### src/rtl/seg_scan_ctrl.sv
// seg_scan_ctrl: time-multiplexed scan controller for an NDIG-digit
// common-anode 7-segment display, plus its bcd7seg hex decoder.
// Optional feature macro: SEG_SHADOW_EN (writes are buffered in shadow
// registers and copied to the displayed digits at the frame wrap).

module seg_scan_ctrl #(
    parameter int NDIG      = 8,
    parameter int DIV       = 1000,
    parameter int BLANK_CYC = 2,
    localparam int IW       = $clog2(NDIG)
) (
    input  logic            clk,
    input  logic            rst,
    input  logic            wr_en,
    input  logic [IW-1:0]   wr_idx,
    input  logic [3:0]      wr_data,
    input  logic [NDIG-1:0] en_mask,
    input  logic [NDIG-1:0] dp_mask,
    output logic [6:0]      seg_n,
    output logic            dp_n,
    output logic [NDIG-1:0] an_n,
    output logic            frame_done
);

    localparam int CW = $clog2(DIV);

    typedef enum logic {
        BLANK,
        SHOW
    } phase_t;

    localparam phase_t SLOT_START = (BLANK_CYC == 0) ? SHOW : BLANK;

    phase_t        state, state_nxt;
    logic [IW-1:0] idx, idx_nxt;
    logic [CW-1:0] cnt, cnt_nxt;
    logic          wrap;
    logic          wrap_d;
    logic          wr_ok;
    logic [3:0]    digits [NDIG];
    logic [3:0]    cur_digit;
    logic [6:0]    seg_dec;

    // Write qualification: indices beyond the last digit are dropped
    generate
        if (NDIG == (1 << IW)) begin : g_wr_full
            assign wr_ok = wr_en;
        end else begin : g_wr_range
            assign wr_ok = wr_en && (wr_idx < IW'(NDIG));
        end
    endgenerate

    // Scan state register: slot phase, digit index and in-slot counter
    always_ff @(posedge clk) begin
        if (rst) begin
            state <= SLOT_START;
            idx   <= '0;
            cnt   <= '0;
        end else begin
            state <= state_nxt;
            idx   <= idx_nxt;
            cnt   <= cnt_nxt;
        end
    end

    // Next-state: advance counter, step digit at slot end, pick phase
    always_comb begin
        state_nxt = state;
        idx_nxt   = idx;
        cnt_nxt   = cnt;
        wrap      = 1'b0;
        if (cnt == CW'(DIV - 1)) begin
            cnt_nxt   = '0;
            wrap      = (idx == IW'(NDIG - 1));
            idx_nxt   = wrap ? '0 : idx + 1'b1;
            state_nxt = SLOT_START;
        end else begin
            cnt_nxt   = cnt + 1'b1;
            state_nxt = (cnt_nxt < CW'(BLANK_CYC)) ? BLANK : SHOW;
        end
    end

`ifdef SEG_SHADOW_EN
    logic [3:0] shadow     [NDIG];
    logic [3:0] shadow_nxt [NDIG];

    // Shadow image including this cycle's write, so a wrap-cycle write lands
    always_comb begin
        shadow_nxt = shadow;
        if (wr_ok) begin
            shadow_nxt[wr_idx] = wr_data;
        end
    end

    // Shadow capture every cycle; displayed digits refresh only at frame wrap
    always_ff @(posedge clk) begin
        if (rst) begin
            for (int unsigned i = 0; i < NDIG; i++) begin
                shadow[i] <= '0;
                digits[i] <= '0;
            end
        end else begin
            shadow <= shadow_nxt;
            if (wrap) begin
                digits <= shadow_nxt;
            end
        end
    end
`else
    // Direct digit storage: writes are visible immediately
    always_ff @(posedge clk) begin
        if (rst) begin
            for (int unsigned i = 0; i < NDIG; i++) begin
                digits[i] <= '0;
            end
        end else if (wr_ok) begin
            digits[wr_idx] <= wr_data;
        end
    end
`endif

    // Select the digit value for the current slot
    always_comb begin
        cur_digit = digits[idx];
    end

    bcd7seg u_dec (
        .hex (cur_digit),
        .seg (seg_dec)
    );

    // Registered pin drivers; frame_done is delayed twice so it lines up
    // with the outputs for the first cycle of digit 0
    always_ff @(posedge clk) begin
        if (rst) begin
            seg_n      <= 7'h7f;
            dp_n       <= 1'b1;
            an_n       <= '1;
            wrap_d     <= 1'b0;
            frame_done <= 1'b0;
        end else begin
            seg_n      <= ~seg_dec;
            dp_n       <= ~dp_mask[idx];
            an_n       <= (state == SHOW && en_mask[idx]) ? ~(NDIG'(1) << idx) : '1;
            wrap_d     <= wrap;
            frame_done <= wrap_d;
        end
    end

endmodule

// bcd7seg: hex 0-F to active-high segments, bit 0 = a .. bit 6 = g
module bcd7seg (
    input  logic [3:0] hex,
    output logic [6:0] seg
);

    // Combinational hex-to-segment lookup
    always_comb begin
        seg = 7'h00;
        case (hex)
            4'h0: seg = 7'h3f;
            4'h1: seg = 7'h06;
            4'h2: seg = 7'h5b;
            4'h3: seg = 7'h4f;
            4'h4: seg = 7'h66;
            4'h5: seg = 7'h6d;
            4'h6: seg = 7'h7d;
            4'h7: seg = 7'h07;
            4'h8: seg = 7'h7f;
            4'h9: seg = 7'h6f;
            4'ha: seg = 7'h77;
            4'hb: seg = 7'h7c;
            4'hc: seg = 7'h39;
            4'hd: seg = 7'h5e;
            4'he: seg = 7'h79;
            4'hf: seg = 7'h71;
            default: seg = 7'h00;
        endcase
    end

endmodule

### config.mk
export PLATFORM = asap7
export DESIGN_NAME = seg_scan_ctrl
export DESIGN_NICKNAME = d
export VERILOG_FILES = /design/src/rtl/seg_scan_ctrl.sv
export SDC_FILE = /design/constraint.sdc
export NUM_CORES = 1
export LEC_CHECK = 0
export BUFFER_PORTS_ARGS = -buffer_cell BUFx2_ASAP7_75t_R
export CORE_MARGIN = 1
export CORE_UTILIZATION = 40
export CORNER = BC
export DETAILED_ROUTE_END_ITERATION = 7
export PLACE_DENSITY = 0.67
export SYNTH_ARGS = -nofsm -noshare
export SYNTH_HDL_FRONTEND = slang
export SYNTH_SLANG_ARGS = --single-unit
### constraint.sdc
# times in ps, capacitances in fF
create_clock -name clk -period 660 [get_ports clk]
set_input_delay 198 -clock clk [delete_from_list [all_inputs] [get_ports clk]]
set_output_delay 198 -clock clk [all_outputs]
set_load 2 [all_outputs]
==> results of run 1 <==
==> layout make-up <==
| type | instances | area, µm² |
|---|---|---|
| fillers | 564 | 60.9 |
| flip-flops and latches | 67 | 19.5 |
| repair buffers | 42 | 3.06 |
| clock buffers | 13 | 1.57 |
| inverters | 67 | 2.93 |
| multi-input cells | 231 | 23.3 |
| well taps | 78 | 2.27 |
| clock inverters | 3 | 0.219 |
==> cells in the final DEF (no fill, tap or decap), types with 3 or more instances in the layout <==
master	count
AND3x1	15
OA211x2	23
BUFx2	43
AND2x2	14
OAI21x1	15
OA21x2	13
AO221x1	4
OR3x1	48
XOR2x2	3
AO21x1	29
NOR2x1	5
AND4x1	7
AOI211x1	3
BUFx4	9
NAND2x1	26
INVx1	67
INVx3	3
OR2x2	9
DFFHQNx1	67
==> worst max-delay path: stages <==
cell and delay (ps):
BUFx2 52, INVx1 57, AND3x1 33, AND3x1 36, OR3x1 18, INVx1 6
AO21x1 16
==> power groups by stage <==
stage / sequential, µW / clock [µW] / combinational [µW]
finish: 161 / 116 / 28.5
global route: 161 / 122 / 30.0
CTS: 161 / 118 / 28.6
detailed placement: 166 / 0 / 28.6
global placement: 166 / 0 / 28.3
floorplan: 166 / 0 / 21.2
==> routing by layer <==
layer	vias to the layer above	part of all wire, %	global-route usage (%)
M1	1366	-	-
M2	1702	42	14.2
M3	142	46	11.0
M4	32	8.1	2.68
M5	0	3.4	2.22
M6	0	0	0
M7	-	0	0
==> state kept, by name (all words and copies together) (netlist names), named ones only <==
register    cells
cnt            10
dp_n            1
wrap_d          1
state           1
frame_done      1
an_n            8
idx             3
seg_n           7
digits         32
==> stage by stage <==
stage	utilization [%]	std cells	hold slack, ps
final	46.5	501	33.4
after CTS	46.5	501	33.7
after global routing	46.5	501	34.6
after floorplan	-	381	32.8
after detailed placement	44.9	485	33.4
after global placement	44.9	485	33.4
==> kinds of logic after synthesis <==
group,after synthesis,synth area share (%)
adders and majority gates,1,0.278
xor gates and xnor gates,5,1.70
buffers and inverters,83,9.44
DFF,67,41.3
and+or+nand+nor,132,25.3
AOI/OAI and AO/OA,93,22.0
==> worst paths after layout <==
kind,start,end,slack [ps],depth (start not counted)
hold reg to reg,wrap_d$_SDFF_PP0_,frame_done$_SDFF_PP0_,33,1
hold / removal,wrap_d$_SDFF_PP0_,frame_done$_SDFF_PP0_,33,1
setup reg to reg,flop,seg_n[3]$_SDFF_PP1_,366,5
setup / recovery,rst,digits[3][3]$_SDFFCE_PN0P_,280,7
==> out/qor.csv, run 1 <==
metric,value,unit
status,"complete, no violations",
Max Cap Violations,0,
DRC viols,0,
Final nets,444,
# IOs,43,
CP endpoint kind,flop,
Final ANT Viol Nets,0,
max_slew headroom,38.0,%
sequential share of power,52.6,%
CTS sink count,67,
M2 Routed Length,340,µm
leak pwr,0.0337,µW
Die ar.,166,µm²
Core Area,114,µm²
Worst EP arrival,424,ps
Worst-path clk slew,17,ps
Switch Pwr,72.0,µW
Net Sw Frac,23.6,%
Syn Inst Count,381,
final setup fails,0,
Pwr Density,5780,nW/µm²
"Top FF cell, synth",DFFHQNx1,
Pre-antenna DRT Iters,3,
Skew-Pair Late Insertion Delay,47,ps
largest net degree at the start of global routing,47,
DP Area,51.1,µm²
M4 WL,65,µm
routed via count,3242,
clock tree buffer depth,2,
worst slack at placement,226,ps
Finished Cell Area,52.9,µm²
setup_tns,0,ps
Slew Limit Fails,0,
post-layout min period,380,ps
Final GP Congestion,0.508,
GRT Residual Overflow,0,
largest cells by area after synthesis,"DFFHQNx1, OR3x1, INVx1",
M3 Wirelength,367,µm
ratio of cells with drive above 1 in the final layout,29.6,%
RSZ-0062 raised after global routing,no,
CTS-repair resized insts,0,
Crit Path Category,primary input to flop,
Area Overhead vs Synth,11.8,%
power share of the clock group,38.0,%
Starting DRT DRC Count,82,
fin worst setup slack,280,ps
Antenna Cells,0,
"Async S/R FF share, synth",0,%
"Seq/Total Area, Yosys",41.3,%
Combinational Power Share,9.3,%
first-pass GRT wire length,1.32,mm
die extent in x,12.9,µm
Int Pwr,233,µW
peak supply drop,2470,µV
H-tree level count,3,
"FF+latch count, synth",67,
row count,39,
die height,12.9,µm
Post-CTS Setup Bufs,0,
Worst Path Required,704,ps
# hold bufs at CTS,0,
area share of the largest cell type after synthesis,41.3,%
WL final,801,µm
Yosys cell types,32,
CTS Buf Count,9,
clock root cell,BUFx4,
leading area contributor after synthesis,DFFHQNx1,
count of final hold-check violations,0,
final worst-path cycle share,57.5,%
Mean Syn Cell Area,0.124,µm²
Max Freq,2.63,GHz
Worst Hold Class,flop to flop,
Post-Syn Area,47.3,µm²
Initial Util,41.6,%
Critical Path Start Type,primary input,
mean routed wirelength per cell,1.60,µm
clk_skew,2.36,ps
YS warnings,1,
GRT Overall Usage,6.11,%
worst-path fanout max,46,
Least-Margin Pin Slew,198,ps
synthesized net count,407,
Final Power,305,µW
dpl hpwl,574,µm
vias per cell,6.47,
Buffers on Ports,42,
Post-synth top cells,"DFFHQNx1, INVx1, OR3x1",
vias in the first global route,3036,
CTS tree,done,
No activity file was read; power rests on OpenSTA's default activity.
==> run 2: changes to the inputs <==
--- a/config.mk
+++ b/config.mk
@@ -10,7 +10,7 @@
 export CORE_UTILIZATION = 40
 export CORNER = BC
 export DETAILED_ROUTE_END_ITERATION = 7
-export PLACE_DENSITY = 0.67
+export PLACE_DENSITY = 0.69
 export SYNTH_ARGS = -nofsm -noshare
 export SYNTH_HDL_FRONTEND = slang
 export SYNTH_SLANG_ARGS = --single-unit
==> constraint.sdc (replaced) <==
# times in ps, capacitances in fF
create_clock -name clk -period 320 [get_ports clk]
set_input_delay 96 -clock clk [delete_from_list [all_inputs] [get_ports clk]]
set_output_delay 96 -clock clk [all_outputs]
set_load 2 [all_outputs]
==> out/qor.csv, run 2 (synthesized netlist as in run 1, its figures left out) <==
metric,value,unit
post-layout min period,256,ps
Worst Path Required,360,ps
mean routed wirelength per cell,1.58,µm
Max Freq,3.91,GHz
Final GP Congestion,0.527,
fin worst setup slack,64.2,ps
Int Pwr,517,µW
Switch Pwr,167,µW
ratio of cells with drive above 1 in the final layout,30.0,%
worst slack at placement,64.3,ps
row count,39,
GRT Residual Overflow,0,
clk_skew,3.04,ps
CTS tree,done,
Pre-antenna DRT Iters,3,
CP endpoint kind,flop,
Hold Path Depth,1,
Crit Path Category,flop to flop,
die extent in x,12.9,µm
Initial Util,41.6,%
CTS-repair resized insts,0,
vias in the first global route,3063,
Worst EP arrival,296,ps
Net Sw Frac,24.5,%
vias per cell,6.49,
Least-Margin Pin Slew,76.8,ps
# hold bufs at CTS,0,
Slew Limit Fails,0,
Critical Path Start Type,flop,
Skew-Pair Late Insertion Delay,48,ps
worst-path fanout max,24,
Die ar.,166,µm²
RSZ-0062 raised after global routing,no,
CTS Buf Count,9,
Finished Cell Area,53.8,µm²
largest net degree at the start of global routing,31,
die height,12.9,µm
Worst-path clk slew,18,ps
M3 Wirelength,353,µm
"commonest non-fill, non-tap cells in the layout","INVx1, DFFHQNx1, OR3x1",
M4 WL,56,µm
routed via count,3270,
Starting DRT DRC Count,53,
Final Power,684,µW
final setup fails,0,
M2 Routed Length,357,µm
Buffers on Ports,42,
Worst Hold Slack,33.1,ps
Final ANT Viol Nets,0,
first-pass GRT wire length,1.33,mm
GRT Overall Usage,6.14,%
DP Area,51.3,µm²
final worst-path cycle share,79.9,%
Antenna Cells,0,
clock tree buffer depth,2,
# IOs,43,
Biggest register,digits,
Max Cap Violations,0,
setup_tns,0,ps
count of final hold-check violations,0,
CTS sink count,67,
status,"complete, no violations",
Combinational Power Share,8.6,%
max_slew headroom,76.0,%
H-tree level count,3,
Post-CTS Setup Bufs,0,
sequential share of power,48.4,%
Worst Hold Class,flop to flop,
Area Overhead vs Synth,13.8,%
Final nets,447,
leak pwr,0.0345,µW
peak supply drop,4470,µV
Pwr Density,12700,nW/µm²
clock root cell,BUFx4,
dpl hpwl,596,µm
Top Registers,"digits (32), cnt (10), an_n (8)",
Core Area,114,µm²
max reg flops,32,
DRC viols,0,
Reg2Reg Depth,7,
power share of the clock group,43.0,%
WL final,798,µm
run 2: cell types whose count changed in the layout (fill, tap and decap cells not counted), sizes merged:
cell,before,now
BUF,55,56
CKINVDC,0,1
INV,70,71
run 2: power groups by stage:
stage                     combinational (µW)  sequential [µW]  clock, µW
after detailed placement                59.3              343          0
after floorplan                         43.7              342          0
after global routing                    62.3              331        308
after global placement                  58.9              343          0
final                                   59.2              331        294
after CTS                               59.4              331        297
run 2: area by class of cell:
type,instances,area (µm²)
clock buffer,11,1.79
clock inverter,5,0.671
fill,558,59.9
inverter,67,2.93
multi-input combinational,231,23.3
sequential,67,19.5
tap,78,2.27
timing repair buffer,45,3.32
run 2: worst max-delay path, stage by stage (launching register included):
cell and delay (ps):
DFFHQNx1 62, BUFx3 38, NAND2x1 9, OA211x2 28
OR3x1 30, NAND2x1 30, AND3x1 27, AO211x2 19
run 2: metal layers:
layer	share of wire [%]	up-vias	global-route usage [%]
M1	-	1372	-
M2	45	1730	14.6
M3	44	138	10.8
M4	7.0	30	2.13
M5	3.9	0	2.87
M6	0	0	0
M7	0	-	0
run 2: stage by stage:
stage	instances	utilization [%]
2_1_floorplan	381	-
3_3_place_gp	488	45.1
3_5_place_dp	488	45.1
4_1_cts	504	47.3
5_1_grt	504	47.3
6_report	504	47.3
run 2: final timing paths:
path                          start                     to  slack, ps
setup / recovery               flop    seg_n[0]$_SDFF_PP1_         64
hold / removal    wrap_d$_SDFF_PP0_  frame_done$_SDFF_PP0_         33
setup reg to reg               flop    seg_n[0]$_SDFF_PP1_         64
hold reg to reg   wrap_d$_SDFF_PP0_  frame_done$_SDFF_PP0_         33
==> run 3: changes to the inputs <==
==> constraint.sdc (replaced) <==
# times in ps, capacitances in fF
create_clock -name clk -period 205 [get_ports clk]
set_input_delay 61.5 -clock clk [delete_from_list [all_inputs] [get_ports clk]]
set_output_delay 61.5 -clock clk [all_outputs]
set_load 2 [all_outputs]
==> out/qor.csv, run 3 (synthesized netlist as in run 1, its figures left out) <==
metric,value,unit
status,"finished, violations left",
failing checks,negative setup slack,
Final GP Congestion,0.521,
GRT Overall Usage,6.22,%
first-pass GRT wire length,1.37,mm
Crit path top cell by count,BUFx6f,
Worst-path clk slew,16,ps
Die ar.,166,µm²
RSZ-0062 raised after global routing,yes,
Area Overhead vs Synth,21.0,%
post-layout min period,212,ps
clk_skew,3.98,ps
CTS Buf Count,9,
Initial Util,41.6,%
CP endpoint kind,flop,
DRC viols,0,
H-tree level count,3,
"Critical Path, Cell by Cell","BUFx6f, BUFx6f, NAND2x1, OA211x2, OR3x2, NAND2x2, AND3x1, AO211x2",
Final nets,479,
Least-Margin Pin Slew,64.8,ps
Worst Hold Slack,33.5,ps
dpl hpwl,617,µm
Slew Limit Fails,0,
CTS sink count,67,
die height,12.9,µm
final worst-path cycle share,104,%
Final ANT Viol Nets,0,
largest net degree at the start of global routing,27,
Worst Path Required,243,ps
die extent in x,12.9,µm
clock tree buffer depth,2,
cell count after placement,515,
Post-Layout Cell Count,536,
Top Registers,"digits (32), cnt (10), an_n (8)",
fin worst setup slack,-7.46,ps
Max Freq,4.71,GHz
Fillers,568,
CTS tree,done,
max_slew headroom,79.8,%
Antenna Cells,0,
Skew-Pair Late Insertion Delay,47,ps
worst-path fanout max,8,
"Slowest-stage cell, CP",DFFHQNx1,
"commonest non-fill, non-tap cells in the layout","DFFHQNx1, INVx1, BUFx2",
"commonest non-fill, non-tap cell in the layout",DFFHQNx1,
routed via count,3401,
Crit Path Category,flop to flop,
Worst EP arrival,250,ps
Crit path largest cell delay,43,ps
Core Area,114,µm²
mean routed wirelength per cell,1.54,µm
count of final hold-check violations,0,
Worst Hold Class,flop to flop,
row count,39,
ratio of cells with drive above 1 in the final layout,37.1,%
Buffers on Ports,42,
WL final,828,µm
# IOs,43,
Max Cap Violations,0,
Biggest register,digits,
vias in the first global route,3199,
leak pwr,0.0407,µW
Critical Path Start Type,flop,
Pwr Density,17900,nW/µm²
vias per cell,6.35,
peak supply drop,7160,µV
Final Power,1020,µW
GRT Residual Overflow,0,
Pre-antenna DRT Iters,4,
Starting DRT DRC Count,85,
Crit path max-delay family,simple AND/OR/NAND/NOR gates,
clock root cell,BUFx4,
Bufs and invs on worst path,2,
final setup fails,7,
max reg flops,32,
[run 3: changes by cell type in the layout (fill, tap and decap cells not counted), sizes merged]
cell and delta:
NAND2 +1, INV -2, BUF +34, CKINVDC -1
[run 3: path summary, 6_finish.rpt]
path                           from               endpoint  slack, ps  cells after the start
hold reg to reg   wrap_d$_SDFF_PP0_  frame_done$_SDFF_PP0_         34                      1
setup reg to reg               flop    seg_n[0]$_SDFF_PP1_         -7                      8
setup / recovery               flop    seg_n[0]$_SDFF_PP1_         -7                      8
hold / removal    wrap_d$_SDFF_PP0_  frame_done$_SDFF_PP0_         34                      1
[run 3: final cells by class]
class	count	area (µm²)	area share (%)
Clock buffer	14	1.76	3.09
Clock inverter	2	0.175	0.306
Inverter	67	2.95	5.15
Multi-Input combinational cell	232	23.8	41.7
Sequential cell	67	19.5	34.2
Tap cell	78	2.27	3.98
Timing Repair Buffer	76	6.63	11.6
[run 3: through the flow]
stage	util, %	setup slack [ps]	TNS (ps)	area (µm²)
after floorplan	-	-9.29	-87.5	47.5
after CTS	50.2	-6.20	-19.3	57.1
after detailed placement	47.6	-15.3	-78.9	54.2
after global routing	50.3	-11.8	-68.2	57.2
after global placement	47.6	-12.7	-65.3	54.2
final	50.3	-7.46	-37.8	57.2
[run 3: power by group]
group	switching, µW	internal (µW)	leakage (µW)
logic	47.9	54.5	0.0286
registers	8.03	508	0.0105
clock network	181	221	0.00159
total	237	784	0.0407
[run 3: per-layer routing]
metal	wire [µm]	share of wire, %	vias up	track usage, %
M7	0	0	-	0
M6	0	0	0	0
M5	23	2.8	0	2.07
M4	68	8.2	29	2.27
M3	379	46	146	11.4
M2	356	43	1789	14.8
M1	-	-	1437	-
[run 3: what timing repair did]
| action | CTS | global route |
|---|---|---|
| gates cloned | 3 | 0 |
| setup endpoints to repair | 7 | 7 |
| hold buffers | 0 | 0 |
| gates resized for setup | 13 | 1 |
| pin swaps | 29 | 16 |
| setup buffers | 1 | 1 |
